==> src/rtl/pos_reader_pkg.sv <==
// Shared definitions for the cell position read sequencer.
package pos_reader_pkg;

  typedef enum logic [2:0] {
    IDLE,
    CNT_REQ,
    CNT_WAIT,
    STREAM,
    DRAIN,
    FINISH
  } state_t;

  localparam int RD_LATENCY = 2;
  localparam int COUNT_LSB  = 0;

endpackage

==> src/rtl/pos_reader_fifo.sv <==
// Synchronous skid FIFO holding {addr, data} entries for the read sequencer.
module pos_reader_fifo #(
  parameter  int WIDTH = 104,
  parameter  int DEPTH = 4,
  localparam int PW    = (DEPTH > 1) ? $clog2(DEPTH) : 1,
  localparam int CW    = $clog2(DEPTH + 1)
) (
  input  logic             clk,
  input  logic             rst,
  input  logic             push_i,
  input  logic [WIDTH-1:0] wdata_i,
  input  logic             pop_i,
  output logic [WIDTH-1:0] rdata_o,
  output logic [CW-1:0]    count_o,
  output logic             full_o,
  output logic             empty_o
);

  logic [WIDTH-1:0] mem_q [DEPTH];
  logic [PW-1:0]    wr_ptr_q;
  logic [PW-1:0]    rd_ptr_q;
  logic [CW-1:0]    count_q;
  logic             do_pop;

  function automatic logic [PW-1:0] ptr_inc(input logic [PW-1:0] p);
    return (p == PW'(DEPTH - 1)) ? '0 : p + PW'(1);
  endfunction

  assign full_o  = (count_q == CW'(DEPTH));
  assign empty_o = (count_q == '0);
  assign count_o = count_q;
  assign rdata_o = mem_q[rd_ptr_q];
  assign do_pop  = pop_i && !empty_o;

  // Storage is cleared on reset so the head reads zero while empty after reset.
  always_ff @(posedge clk or posedge rst) begin
    if (rst) begin
      for (int i = 0; i < DEPTH; i++) mem_q[i] <= '0;
      wr_ptr_q <= '0;
      rd_ptr_q <= '0;
      count_q  <= '0;
    end else begin
      if (push_i) begin
        mem_q[wr_ptr_q] <= wdata_i;
        wr_ptr_q        <= ptr_inc(wr_ptr_q);
      end
      if (do_pop) rd_ptr_q <= ptr_inc(rd_ptr_q);
      case ({push_i, do_pop})
        2'b10:   count_q <= count_q + CW'(1);
        2'b01:   count_q <= count_q - CW'(1);
        default: count_q <= count_q;
      endcase
    end
  end

  a_no_overflow: assert property (@(posedge clk) disable iff (rst)
    !(push_i && full_o && !pop_i));

endmodule

==> src/rtl/pos_cell_reader.sv <==
// Reads the particle count from a cell position RAM, then streams every record downstream.
// Optional POS_READER_CNT_CHECK_EN: clamp oversize counts and report them on cnt_err.
module pos_cell_reader
  import pos_reader_pkg::*;
#(
  parameter int DATA_WIDTH   = 96,
  parameter int PARTICLE_NUM = 220,
  parameter int ADDR_WIDTH   = 8,
  parameter int FIFO_DEPTH   = 4
) (
  input  logic                  clk,
  input  logic                  rst,
  input  logic                  start,
  output logic                  busy,
  output logic                  done,
  output logic [ADDR_WIDTH-1:0] cell_rd_addr,
  output logic                  cell_rd_en,
  output logic                  cell_wr_en,
  input  logic [DATA_WIDTH-1:0] cell_rd_data,
  output logic [DATA_WIDTH-1:0] pos_out,
  output logic                  pos_valid,
  input  logic                  pos_ready,
  output logic                  pos_last,
  output logic [ADDR_WIDTH-1:0] particle_id,
`ifdef POS_READER_CNT_CHECK_EN
  output logic                  cnt_err,
`endif
  output logic [ADDR_WIDTH-1:0] particle_cnt
);

  localparam int CW = $clog2(FIFO_DEPTH + 1);
  localparam int FW = ADDR_WIDTH + DATA_WIDTH;

  state_t                state_q, state_d;
  logic [ADDR_WIDTH-1:0] next_addr_q, next_addr_d;
  logic [ADDR_WIDTH-1:0] cnt_q, cnt_d;
  logic [1:0]            wait_q, wait_d;
  logic [RD_LATENCY-1:0] infl_v_q;
  logic [ADDR_WIDTH-1:0] infl_a_q [RD_LATENCY];
  logic                  issue;

  logic [CW-1:0]         fifo_count;
  logic                  fifo_empty;
  logic                  fifo_pop;
  logic [FW-1:0]         fifo_rdata;
  logic [ADDR_WIDTH-1:0] head_id;
  logic [CW:0]           credit_used;
  logic                  credit_ok;
  logic [ADDR_WIDTH-1:0] cnt_raw;
  logic [ADDR_WIDTH-1:0] cnt_sel;

  assign cnt_raw = cell_rd_data[COUNT_LSB +: ADDR_WIDTH];

`ifdef POS_READER_CNT_CHECK_EN
  localparam logic [ADDR_WIDTH-1:0] MAX_CNT = ADDR_WIDTH'(PARTICLE_NUM - 1);
  logic cnt_over;
  logic cnt_err_q;

  assign cnt_over = (cnt_raw > MAX_CNT);
  assign cnt_sel  = cnt_over ? MAX_CNT : cnt_raw;

  always_ff @(posedge clk or posedge rst) begin
    if (rst)                                          cnt_err_q <= 1'b0;
    else if (state_q == IDLE && start)                cnt_err_q <= 1'b0;
    else if (state_q == CNT_WAIT && wait_q == '0 && cnt_over) cnt_err_q <= 1'b1;
  end

  assign cnt_err = cnt_err_q;
`else
  assign cnt_sel = cnt_raw;
`endif

  // Outstanding reads plus buffered records never exceed the FIFO depth, so every return has a slot.
  assign credit_used = {1'b0, fifo_count} + (CW + 1)'($countones(infl_v_q));
  assign credit_ok   = (credit_used < (CW + 1)'(FIFO_DEPTH));
  assign fifo_pop    = !fifo_empty && pos_ready;

  always_comb begin
    state_d      = state_q;
    next_addr_d  = next_addr_q;
    cnt_d        = cnt_q;
    wait_d       = wait_q;
    cell_rd_en   = 1'b0;
    cell_rd_addr = '0;
    issue        = 1'b0;
    done         = 1'b0;
    case (state_q)
      IDLE: begin
        if (start) state_d = CNT_REQ;
      end
      CNT_REQ: begin
        cell_rd_en = 1'b1;
        wait_d     = 2'(RD_LATENCY - 1);
        state_d    = CNT_WAIT;
      end
      CNT_WAIT: begin
        if (wait_q == '0) begin
          cnt_d       = cnt_sel;
          next_addr_d = ADDR_WIDTH'(1);
          state_d     = (cnt_sel == '0) ? FINISH : STREAM;
        end else begin
          wait_d = wait_q - 2'd1;
        end
      end
      STREAM: begin
        if (credit_ok) begin
          cell_rd_en   = 1'b1;
          cell_rd_addr = next_addr_q;
          issue        = 1'b1;
          next_addr_d  = next_addr_q + ADDR_WIDTH'(1);
          if (next_addr_q == cnt_q) state_d = DRAIN;
        end
      end
      DRAIN: begin
        // Leave as the last record handshakes so done lands the following cycle.
        if (infl_v_q == '0 && (fifo_empty || (fifo_count == CW'(1) && fifo_pop)))
          state_d = FINISH;
      end
      FINISH: begin
        done    = 1'b1;
        state_d = IDLE;
      end
      default: state_d = IDLE;
    endcase
  end

  always_ff @(posedge clk or posedge rst) begin
    if (rst) begin
      state_q     <= IDLE;
      next_addr_q <= '0;
      cnt_q       <= '0;
      wait_q      <= '0;
      infl_v_q    <= '0;
      for (int i = 0; i < RD_LATENCY; i++) infl_a_q[i] <= '0;
    end else begin
      state_q     <= state_d;
      next_addr_q <= next_addr_d;
      cnt_q       <= cnt_d;
      wait_q      <= wait_d;
      infl_v_q    <= {infl_v_q[RD_LATENCY-2:0], issue};
      infl_a_q[0] <= cell_rd_addr;
      for (int i = 1; i < RD_LATENCY; i++) infl_a_q[i] <= infl_a_q[i-1];
    end
  end

  pos_reader_fifo #(
    .WIDTH (FW),
    .DEPTH (FIFO_DEPTH)
  ) u_fifo (
    .clk     (clk),
    .rst     (rst),
    .push_i  (infl_v_q[RD_LATENCY-1]),
    .wdata_i ({infl_a_q[RD_LATENCY-1], cell_rd_data}),
    .pop_i   (fifo_pop),
    .rdata_o (fifo_rdata),
    .count_o (fifo_count),
    .full_o  (),
    .empty_o (fifo_empty)
  );

  assign {head_id, pos_out} = fifo_rdata;
  assign pos_valid    = !fifo_empty;
  assign particle_id  = head_id;
  assign pos_last     = pos_valid && (head_id == cnt_q);
  assign particle_cnt = cnt_q;
  assign busy         = (state_q != IDLE);
  assign cell_wr_en   = 1'b0;

endmodule

==> config.mk <==
export PLATFORM = asap7
export DESIGN_NAME = pos_cell_reader
export DESIGN_NICKNAME = d
export VERILOG_FILES = /design/src/rtl/pos_reader_pkg.sv /design/src/rtl/pos_reader_fifo.sv /design/src/rtl/pos_cell_reader.sv
export SDC_FILE = /design/constraint.sdc
export NUM_CORES = 1
export LEC_CHECK = 0
export BUFFER_PORTS_ARGS = -buffer_cell BUFx2_ASAP7_75t_R
export CAP_MARGIN = 40
export CORE_AREA = 1 1 29.3 29.5
export CORNER = BC
export CTS_CLUSTER_DIAMETER = 5
export DETAILED_ROUTE_END_ITERATION = 10
export DIE_AREA = 0 0 30.3 30.5
export HOLD_SLACK_MARGIN = 10.0
export SLEW_MARGIN = 10
export SYNTH_ARGS = -nofsm -noshare
export SYNTH_HDL_FRONTEND = slang
export SYNTH_SLANG_ARGS = --single-unit
==> constraint.sdc <==
# times in ps, capacitances in fF
create_clock -name clk -period 1000 [get_ports clk]
set_input_delay 50 -clock clk [delete_from_list [all_inputs] [get_ports clk]]
set_output_delay 50 -clock clk [all_outputs]
set_load 0.5 [all_outputs]
==> run summary, run 1 <==
Syn Area/Cell = 0.151 um^2
root buf cell = BUFx8
Area contributors post-synth = DFFASRHQNx1 51%, OA21x2 12%, NAND2x1 11%
Max Clock Skew = 9.27 ps
Final Critical Period = 461 ps
Total GRT Usage = 0.103
CP Class = reg2out
Worst Path Arrival = 411 ps
Hold WC Path Type = in2async
drt total wl = 7.98 mm
crit path max fanout = 105
worst reg-to-reg path cell count = 5
die area = 924 um^2
count of cell types in the netlist = 37
worst endpoint required time = 950 ps
Die Wd = 30.3 um
Max VDD drop = 0.00431 V
first-pass GRT wire length = 12.4 mm
Core Region = 801 um^2
final hold viol count = 0
IO buf count = 224
Max-Slew Margin vs Limit = 0.271
total power divided by cell area = 11300 mW/mm^2
Worst Tran Pin Value = 233 ps
Detailed Route Iter0 Violations = 411
Post-synth top flop = DFFASRHQNx1
CTS max path bufs = 3
ys async rst share = 1.00
FP Rows = 105
Setup Total Neg Slack = 0 ps
Worst setup EP type = output port
max-capacitance violation count = 0
CP startpoint kind = register
# nets final = 3295
final cycle utilization of the critical path = 0.461
sequential-to-total area share from yosys stat = 0.514
Final WS setup = 539 ps
RSZ-0062 raised after global routing = no
CTS tree = built
setup violation total in the final timing report = 0
Post-Syn Area = 341 um^2
Num Clock Sinks = 462
WL/cell = 2.26 um
H-tree depth = 3
Initial Util = 0.426
CTS buffer count = 83
fmax = 2.17 GHz
Tot Pwr = 4.95 mW
Skew-Pair Late Insertion Delay = 79 ps
vias in the first global route = 23033
status = complete, no violations
Layout area overhead = 27.9%
share of layout cells above drive strength 1 = 0.458
die height = 30.5 um
Pins Over Slew Limit = 0
Congestion Overflow GR = 0
Syn. warnings = 1
post-route ant nets = 0
routed via count = 24671
largest net degree at the start of global routing = 107
Synth Instances = 2263
antenna cells = 0
Post-DP HPWL = 4.48 mm
area leader, netlist = DFFASRHQNx1
Placer Congestion = 0.540
FF+latch count, synth = 462
clock-pin slew on the worst setup and hold paths = 10 ps
Top-Level Pins = 226
WHS = 14.9 ps
post-synth top area share = 0.514
number of remaining DRC errors = 0
Gates resized, CTS repair = 0
Pre-antenna DRT Iters = 4
Leak Pwr = 229 nW
pre-CTS WS = 620 ps
DR vias/cell = 6.99
==> flip-flops by register name, indices dropped and copies added, names as in the netlist <==
signal	cells
infl_v_q	2
next_addr_q	8
u_fifo.mem_q	416
wait_q	2
u_fifo.rd_ptr_q	2
infl_a_q	16
u_fifo.count_o	3
particle_cnt	8
state_q	3
u_fifo.wr_ptr_q	2
==> cell type report <==
cell class / instances / area (um^2)
multi-input combinational: 1486 / 146
sequential: 462 / 175
inverter: 139 / 6.23
clock buffer: 103 / 29.1
fill: 4133 / 364
tie: 463 / 20.3
timing repair buffer: 560 / 44.7
tap: 263 / 7.67
clock inverter: 52 / 7.14
==> Yosys cell counts (9+ instances only) <==
master,number
NOR2x1,13
OR3x1,9
OA211x2,106
OA21x2,402
BUFx2,152
AND3x1,14
XOR2x2,12
BUFx3,12
DFFASRHQNx1,462
AOI21x1,31
AO21x1,102
OAI21x1,109
OR2x2,199
INVx1,138
NAND2x1,411
AND2x2,31
==> final timing paths <==
kind	from	slack, ps	to
max reg2reg	infl_v_q[1]	578	u_fifo.mem_q[147]
min reg2reg	infl_a_q[9]	27	infl_a_q[1]
max in group asynchronous	rst	814	u_fifo.mem_q[277]
min in group clk	cell_rd_data[91]	16	u_fifo.mem_q[91]
max	u_fifo.rd_ptr_q[0]	539	pos_last
min	rst	15	u_fifo.mem_q[130]
==> metal layers <==
metal	global-route usage	wire [um]
M3	0.214	3980
M7	0	0
M5	0.0214	229
M4	0.0265	712
M2	0.241	3060
M6	0	0
==> through the flow <==
stage	instances	area (um^2)	utilization
floorplan	2724	361	-
global placement	3052	373	0.466
detailed placement	3063	377	0.471
CTS	3526	436	0.544
global route	3528	436	0.545
finish	3528	436	0.545
==> critical path, stage by stage (launching register included) <==
cell and delay, ps:
DFFASRHQNx1 45, BUFx3 47, INVx8 69, OAI21x1 29, AO21x2 23, XNOR2x1 16, AND4x1 25, AND3x2 21
BUFx2 13
==> power by group <==
group          total [mW]  internal (mW)  switching, mW
logic                2.15           1.22          0.927
registers            1.51           1.24          0.266
clock network        1.29          0.855          0.439
total                4.95           3.32           1.63
==> layout by cell type (no fill, tap or decap), types with 4 or more instances in the layout <==
cell and instances:
AND2x2 31, AND2x4 6, AND3x1 13, AND4x1 4
AO21x1 102, AO21x2 7, AOI21x1 31, BUFx12 8
BUFx16f 89, BUFx2 537, BUFx3 7, BUFx6f 8
BUFx8 14, CKINVDCx6p67 4, DFFASRHQNx1 462, INVx1 136
INVx3 13, INVx4 10, INVx5 18, INVx8 4
NAND2x1 411, NOR2x1 13, OA211x2 106, OA21x2 402
OAI21x1 109, OR2x2 199, OR3x1 5, OR4x1 6
TIEHIx1 462, XNOR2x1 8, XNOR2x2 4, XOR2x2 12
==> timing repair <==
item | 4_1_cts | 5_1_grt
hold buffers | 308 | 0
hold endpoints to repair | 433 | 0
setup buffers | 0 | 0
==> kinds of logic after synthesis <==
logic type,after synthesis,share of synthesized area
adder cells (fa/ha/maj),1,0.000385
XOR/XNOR,24,0.0116
other,2,0.000257
AND/OR/NAND/NOR,700,0.182
flip-flops,462,0.514
buffers and inverters,313,0.0582
AO/OA/AOI/OAI,761,0.234
Power figures use the tool's default switching activity.
==> run 2: changes to the inputs <==
--- a/config.mk
+++ b/config.mk
@@ -5,13 +5,14 @@
 export SDC_FILE = /design/constraint.sdc
 export NUM_CORES = 1
 export LEC_CHECK = 0
+export ABC_AREA = 1
 export BUFFER_PORTS_ARGS = -buffer_cell BUFx2_ASAP7_75t_R
 export CAP_MARGIN = 40
-export CORE_AREA = 1 1 29.3 29.5
+export CORE_AREA = 1 1 29.2 29.4
 export CORNER = BC
 export CTS_CLUSTER_DIAMETER = 5
 export DETAILED_ROUTE_END_ITERATION = 10
-export DIE_AREA = 0 0 30.3 30.5
+export DIE_AREA = 0 0 30.2 30.4
 export HOLD_SLACK_MARGIN = 10.0
 export SLEW_MARGIN = 10
 export SYNTH_ARGS = -nofsm -noshare
==> constraint.sdc (replaced) <==
# times in ps, capacitances in fF
create_clock -name clk -period 481 [get_ports clk]
set_input_delay 24.05 -clock clk [delete_from_list [all_inputs] [get_ports clk]]
set_output_delay 24.05 -clock clk [all_outputs]
set_load 0.5 [all_outputs]
==> run summary, run 2 <==
max-capacitance violation count = 0 (unchanged)
Num Clock Sinks = 462 (unchanged)
final hold viol count = 0 (unchanged)
Skew-Pair Late Insertion Delay = 76 ps (was 79 ps)
DR WL M4 = 820 um (was 712 um)
Post-synth top flop = DFFASRHQNx1 (unchanged)
clock share of power = 0.295 (was 0.261)
CP Class = reg2out (unchanged)
Top-Level Pins = 226 (unchanged)
Final WS setup = 105 ps (was 539 ps)
Congestion Overflow GR = 0 (unchanged)
FP Rows = 104 (was 105)
largest net degree at the start of global routing = 107 (unchanged)
pre-CTS WS = 198 ps (was 620 ps)
antenna cells = 0 (unchanged)
area leader, netlist = DFFASRHQNx1 (unchanged)
post-route ant nets = 0 (unchanged)
Syn Area/Cell = 0.149 um^2 (was 0.151 um^2)
Top reg by flops = u_fifo.mem_q (unchanged)
Placer Congestion = 0.548 (was 0.540)
CP startpoint kind = register (unchanged)
Die Wd = 30.2 um (was 30.3 um)
Core Util, Final = 0.565 (was 0.545)
Slowest cell on crit path = BUFx3 (was INVx8)
Leak Pwr = 218 nW (was 229 nW)
Max VDD drop = 0.00707 V (was 0.00431 V)
DR vias/cell = 6.79 (was 6.99)
first-pass GRT wire length = 12.7 mm (was 12.4 mm)
largest registers = u_fifo.mem_q: 416 flops, infl_a_q: 16 flops (unchanged)
Worst Path Arrival = 352 ps (was 411 ps)
Post-Layout Inst Area = 446 um^2 (was 436 um^2)
Sw Ratio = 0.334 (was 0.330)
clock-pin slew on the worst setup and hold paths = 8 ps (was 10 ps)
final cycle utilization of the critical path = 0.783
# nets final = 3550 (was 3295)
Setup Total Neg Slack = 0 ps (unchanged)
Core Region = 790 um^2 (was 801 um^2)
Final Critical Period = 376 ps
status = complete, no violations (unchanged)
IO buf count = 224 (unchanged)
Synth Instances = 2271 (was 2263)
delay-heaviest family, CP = buffers and inverters (unchanged)
Initial Util = 0.428 (was 0.426)
Max Clock Skew = 7.72 ps (was 9.27 ps)
CTS tree = built (unchanged)
Max-Slew Margin vs Limit = 0.286 (was 0.271)
Worst setup EP type = output port (unchanged)
CTS buffer count = 81 (was 83)
worst path bufs/invs = 3 (unchanged)
Logic pwr share = 0.412 (was 0.434)
drt total wl = 8.11 mm (was 7.98 mm)
Pre-antenna DRT Iters = 4 (unchanged)
routed via count = 25662 (was 24671)
die height = 30.4 um (was 30.5 um)
sequential-to-total area share from yosys stat = 0.518 (was 0.514)
share of layout cells above drive strength 1 = 0.341 (was 0.458)
wire length on M2 = 3.11 mm (was 3.06 mm)
Post-Syn Area = 338 um^2 (was 341 um^2)
worst endpoint required time = 457 ps (was 950 ps)
adder-cell share of the synthesized area = 0 (was 0.000385)
CTS Hold Bufs = 544 (was 308)
Area contributors post-synth = DFFASRHQNx1 52%, AO21x1 16%, NAND2x1 8.6% (was DFFASRHQNx1 51%, OA21x2 12%, NAND2x1 11%)
complex-gate fraction of the synthesized area = 0.244 (was 0.234)
Hold WC Path Type = in2reg (was in2async)
Gates resized, CTS repair = 0 (unchanged)
Syn. warnings = 1 (unchanged)
max reg flops = 416 (unchanged)
RSZ-0062 raised after global routing = no (unchanged)
Layout area overhead = 32.0% (was 27.9%)
Cell Area, Placed = 371 um^2 (was 377 um^2)
Post-synth top cells = 628 x AO21x1, 462 x DFFASRHQNx1, 332 x NAND2x1, 282 x NOR2x1, 198 x OA21x2 (was 462 x DFFASRHQNx1, 411 x NAND2x1, 402 x OA21x2, 199 x OR2x2, 152 x BUFx2)
postcts setup bufs = 0 (unchanged)
crit path max fanout = 97 (was 105)
vias in the first global route = 23949 (was 23033)
Pins Over Slew Limit = 0 (unchanged)
setup violation total in the final timing report = 0 (unchanged)
xor and xnor area share after synthesis = 0.00621 (was 0.0116)
total power divided by cell area = 20300 mW/mm^2 (was 11300 mW/mm^2)
wire length on M3 = 3.91 mm (was 3.98 mm)
fmax = 2.66 GHz
die area = 918 um^2 (was 924 um^2)
Internal = 6.02 mW (was 3.32 mW)
ys async rst share = 1.00 (unchanged)
CTS max path bufs = 3 (unchanged)
largest family of logic cells by synthesized area = compound AO/OA/AOI/OAI gates (unchanged)
post-synth top area share = 0.518 (was 0.514)
top-count cell post-synth = AO21x1 (was DFFASRHQNx1)
Post-DP HPWL = 4.74 mm (was 4.48 mm)
root buf cell = BUFx8 (unchanged)
Total GRT Usage = 0.106 (was 0.103)
WL/cell = 2.15 um (was 2.26 um)
highest-count cells in the layout ignoring fill and taps = 778 x BUFx2, 628 x AO21x1, 462 x DFFASRHQNx1, 462 x TIEHIx1, 332 x NAND2x1 (was 537 x BUFx2, 462 x DFFASRHQNx1, 462 x TIEHIx1, 411 x NAND2x1, 402 x OA21x2)
cells along the critical path = INVx4, BUFx3, AO21x1, AO21x1, NAND2x1, BUFx2 (was BUFx3, INVx8, OAI21x1, AO21x2, XNOR2x1, AND4x1, AND3x2, BUFx2)
Worst Tran Pin Value = 228 ps (was 233 ps)
post-synthesis simple-gate area fraction = 0.173 (was 0.182)
number of remaining DRC errors = 0 (unchanged)
FF+latch count, synth = 462 (unchanged)
most common cell after layout, fill and taps aside = BUFx2 (unchanged)
count of cell types in the netlist = 34 (was 37)
Crit path largest cell delay = 59 ps (was 69 ps)
Sw Pwr = 3.02 mW (was 1.63 mW)
Seq pwr share = 0.294 (was 0.304)
Detailed Route Iter0 Violations = 553 (was 411)
H-tree depth = 3 (unchanged)
cell mode on critical path = AO21x1
-- run 2: cell types whose count changed in the layout (fill, tap and decap cells not counted), moves of 10 or more --
cell,previous run,this run
OA21x2,402,198
BUFx2,537,778
OA211x2,106,0
AOI21x1,31,20
INVx1,136,73
AND2x2,31,10
BUFx16f,89,79
OR2x2,199,2
AO21x1,102,628
NAND2x1,411,332
OAI21x1,109,37
NOR2x1,13,282
-- run 2: final cells by class --
| type | count | area, um^2 |
|---|---|---|
| Fill cell | 4049 | 344 |
| Sequential cell | 462 | 175 |
| Multi-Input combinational cell | 1556 | 143 |
| Timing Repair Buffer | 803 | 61.1 |
| Clock buffer | 114 | 30.2 |
| Tie cell | 463 | 20.3 |
| Tap cell | 261 | 7.61 |
| Clock inverter | 36 | 4.88 |
| Inverter | 83 | 3.89 |
-- run 2: logic make-up (layout without fill, tap and decap cells) --
family	count (synthesis)	in the layout
AO/OA/AOI/OAI	887	887
buffers and inverters	251	1036
AND/OR/NAND/NOR	656	656
other	2	463
flip-flops	462	462
XOR/XNOR	13	13
-- run 2: power by group through the flow --
stage | clock [mW] | combinational, mW | sequential [mW]
2_1_floorplan | 0 | 2.88 | 2.61
3_3_place_gp | 0 | 3.46 | 2.66
3_5_place_dp | 0 | 3.47 | 2.67
4_1_cts | 2.68 | 3.71 | 2.65
5_1_grt | 2.75 | 3.90 | 2.69
6_report | 2.66 | 3.72 | 2.66
-- run 2: final timing paths --
| path | cells after the start | slack, ps | to | start |
|---|---|---|---|---|
| setup / recovery | 6 | 105 | pos_out[90] | u_fifo.rd_ptr_q[0] |
| hold / removal | 6 | 15 | u_fifo.mem_q[131] | cell_rd_data[27] |
| setup reg to reg | 6 | 191 | u_fifo.mem_q[238] | infl_v_q[1] |
| hold reg to reg | 1 | 28 | infl_a_q[4] | infl_a_q[12] |
| max in group asynchronous | 7 | 352 | u_fifo.mem_q[103] | rst |
| min in group asynchronous | 6 | 20 | u_fifo.mem_q[269] | rst |
-- run 2: layer usage --
layer  global-route usage  share of wire  up-vias
M5                 0.0249          0.032        0
M6                      0              0        0
M7                      0              0        -
M2                  0.259           0.38    14348
M3                  0.210           0.48     1636
M1                      -              -     9432
M4                 0.0253           0.10      246
-- run 2: tightest hold or removal path, stage by stage --
cell    delay, ps
BUFx2          10
BUFx2          12
BUFx2          12
BUFx2          13
BUFx2          16
AO21x1         16
-- run 2: per-stage QoR --
step / power (mW) / hold WS, ps / cells
floorplan: 5.49 / 27.0 / 2732
global placement: 6.12 / 30.9 / 3079
detailed placement: 6.14 / 31.3 / 3082
CTS: 9.05 / 10.1 / 3776
global route: 9.34 / 11.5 / 3778
finish: 9.04 / 15.5 / 3778
==> run 3: changes to the inputs <==
--- a/config.mk
+++ b/config.mk
@@ -5,14 +5,14 @@
 export SDC_FILE = /design/constraint.sdc
 export NUM_CORES = 1
 export LEC_CHECK = 0
-export ABC_AREA = 1
+export ABC_AREA = 0
 export BUFFER_PORTS_ARGS = -buffer_cell BUFx2_ASAP7_75t_R
 export CAP_MARGIN = 40
-export CORE_AREA = 1 1 29.2 29.4
+export CORE_AREA = 1 1 29.3 29.5
 export CORNER = BC
 export CTS_CLUSTER_DIAMETER = 5
 export DETAILED_ROUTE_END_ITERATION = 10
-export DIE_AREA = 0 0 30.2 30.4
+export DIE_AREA = 0 0 30.3 30.5
 export HOLD_SLACK_MARGIN = 10.0
 export SLEW_MARGIN = 10
 export SYNTH_ARGS = -nofsm -noshare
==> constraint.sdc (replaced) <==
# times in ps, capacitances in fF
create_clock -name clk -period 305 [get_ports clk]
set_input_delay 15.25 -clock clk [delete_from_list [all_inputs] [get_ports clk]]
set_output_delay 15.25 -clock clk [all_outputs]
set_load 0.5 [all_outputs]
==> run summary, run 3 (synthesis results as in run 1) <==
die area = 924 um^2 (was 918 um^2)
Skew-Pair Late Insertion Delay = 77 ps (was 76 ps)
area occupied by multi-input gates = 147 um^2 (was 143 um^2)
Core Util, Final = 0.573 (was 0.565)
share of layout cells above drive strength 1 = 0.509 (was 0.341)
Max VDD drop = 0.00991 V (was 0.00707 V)
Final Critical Period = 296 ps
number of remaining DRC errors = 0 (unchanged)
total power divided by cell area = 35900 mW/mm^2 (was 20300 mW/mm^2)
Fillers = 4095 (was 4049)
Top-Level Pins = 226 (unchanged)
Max Clock Skew = 6.63 ps (was 7.72 ps)
max reg flops = 416 (unchanged)
Detailed Route Iter0 Violations = 513 (was 553)
setup violation total in the final timing report = 0 (unchanged)
Die Wd = 30.3 um (was 30.2 um)
Worst Tran Pin Value = 252 ps (was 228 ps)
post-route ant nets = 0 (unchanged)
root buf cell = BUFx8 (unchanged)
Internal = 11.1 mW (was 6.02 mW)
Num Clock Sinks = 462 (unchanged)
Initial Util = 0.426 (was 0.428)
WL/cell = 2.15 um (about the same)
Total GRT Usage = 0.107 (was 0.106)
Layout area overhead = 34.6% (was 32.0%)
Sw Pwr = 5.35 mW (was 3.02 mW)
CTS buffer count = 80 (was 81)
# nets final = 3627 (was 3550)
worst endpoint required time = 290 ps (was 457 ps)
Placer Congestion = 0.535 (was 0.548)
Leak Pwr = 245 nW (was 218 nW)
Sw Ratio = 0.325 (was 0.334)
H-tree depth = 3 (unchanged)
CP Class = reg2out (unchanged)
Pins Over Slew Limit = 0 (unchanged)
Max-Slew Margin vs Limit = 0.211 (was 0.286)
largest net degree at the start of global routing = 99 (was 107)
Congestion Overflow GR = 0 (unchanged)
clock-pin slew on the worst setup and hold paths = 8 ps (about the same)
Hold WC Path Type = in2async (was in2reg)
die height = 30.5 um (was 30.4 um)
fmax = 3.37 GHz
Logic pwr share = 0.450 (was 0.412)
antenna cells = 0 (unchanged)
r2r setup slk = 43 ps (was 191 ps)
IO buf count = 224 (unchanged)
Post-DP HPWL = 4.85 mm (was 4.74 mm)
first-pass GRT wire length = 13.0 mm (was 12.7 mm)
Pre-antenna DRT Iters = 4 (unchanged)
DR vias/cell = 6.78 (was 6.79)
FP Rows = 105 (was 104)
final cycle utilization of the critical path = 0.972
max-capacitance violation count = 0 (unchanged)
routed via count = 26095 (was 25662)
CTS max path bufs = 3 (unchanged)
Top reg by flops = u_fifo.mem_q (unchanged)
final hold viol count = 0 (unchanged)
worst reg-to-reg path cell count = 6 (unchanged)
status = complete, no violations (unchanged)
Core Region = 801 um^2 (was 790 um^2)
vias in the first global route = 24898 (was 23949)
sequential cell area = 175 um^2 (unchanged)
drt total wl = 8.26 mm (was 8.11 mm)
Worst Path Arrival = 281 ps (was 352 ps)
most common cell after layout, fill and taps aside = BUFx2 (unchanged)
CTS tree = built (unchanged)
crit path max fanout = 11 (was 97)
largest registers = u_fifo.mem_q: 416 flops, infl_a_q: 16 flops (unchanged)
Reg2Reg Launch Point = u_fifo.wr_ptr_q[0] (was infl_v_q[1])
Tot Pwr = 16.5 mW (was 9.04 mW)
Setup Total Neg Slack = 0 ps (unchanged)
Seq pwr share = 0.299 (was 0.294)
CP startpoint kind = register (unchanged)
worst setup path start = u_fifo.rd_ptr_q[0] (unchanged)
clock share of power = 0.251 (was 0.295)
capture point of the worst path = pos_last (was pos_out[90])
Worst setup EP type = output port (unchanged)
FF-to-FF End = u_fifo.mem_q[360] (was u_fifo.mem_q[238])
highest-count cells in the layout ignoring fill and taps = 825 x BUFx2, 462 x DFFASRHQNx1, 462 x TIEHIx1, 404 x NAND2x1, 402 x OA21x2 (was 778 x BUFx2, 628 x AO21x1, 462 x DFFASRHQNx1, 462 x TIEHIx1, 332 x NAND2x1)
[run 3: cell types whose count changed in the layout (fill, tap and decap cells not counted), sizes merged, moves of 11 or more]
cell / previous run / this run
AOI21: 20 / 31
OA21: 198 / 402
OR2: 2 / 199
BUF: 917 / 1006
AND2: 12 / 37
AO21: 628 / 109
NAND2: 338 / 411
INV: 114 / 167
NOR2: 287 / 13
OA211: 0 / 106
OAI21: 37 / 109
OR3: 0 / 11
XNOR2: 0 / 12
[run 3: power groups by stage]
stage	Combinational (mW)	Sequential (mW)	Clock [mW]
6_report	7.42	4.94	4.14
5_1_grt	7.76	5.00	4.26
4_1_cts	7.30	4.93	4.16
3_5_place_dp	6.79	4.97	0
3_3_place_gp	6.76	4.95	0
2_1_floorplan	5.68	4.87	0
[run 3: per-layer routing]
layer | part of all wire | GRT usage | up-vias | routed length (um)
M1 | - | - | 9516 | -
M2 | 0.37 | 0.248 | 14893 | 3090
M5 | 0.025 | 0.0228 | 0 | 207
M3 | 0.51 | 0.228 | 1462 | 4210
M4 | 0.092 | 0.0240 | 224 | 758
M7 | 0 | 0 | - | 0
M6 | 0 | 0 | 0 | 0
[run 3: final cells by class]
cell class | count | share of cell area
flip-flops and latches | 462 | 0.381
multi-input cells | 1486 | 0.319
clock inverters | 31 | 0.00823
repair inverters | 1 | 0.000127
repair buffers | 894 | 0.150
inverters | 139 | 0.0143
tie cells | 463 | 0.0441
well taps | 263 | 0.0167
clock buffers | 112 | 0.0658
[run 3: worst min-delay path by stage]
stage                     start                 to  slack [ps]
6_report                    rst   u_fifo.mem_q[24]          17
5_1_grt        cell_rd_data[17]  u_fifo.mem_q[329]          13
4_1_cts        cell_rd_data[53]  u_fifo.mem_q[157]          10
3_5_place_dp        infl_a_q[8]        infl_a_q[0]          31
3_3_place_gp       infl_a_q[10]        infl_a_q[2]          31
2_1_floorplan   cell_rd_data[0]  u_fifo.mem_q[208]          20
[run 3: worst max-delay path: stages, from the launching register on]
cell and delay [ps]:
DFFASRHQNx1 41, BUFx6f 19, BUFx4f 19, AND2x4 19, AOI21x1 9, AO21x2 21, XNOR2x1 16, AND4x1 23
AND3x2 20, BUFx2 13
[run 3: metrics by stage]
step	instance area [um^2]	cells	hold WS, ps	setup slack, ps
6_report	459	3851	16.9	8.50
5_1_grt	459	3851	12.8	-2.78
4_1_cts	457	3838	10.2	-2.17
3_5_place_dp	379	3098	31.3	56.0
3_3_place_gp	379	3098	30.9	58.6
2_1_floorplan	361	2724	20.1	72.4
[run 3: repair_timing]
action,CTS,global route
setup buffers,2,8
endpoints found under the setup margin,84,79
hold endpoints to repair,642,0
pin swaps,0,21
hold buffers,595,0
cloned,0,5
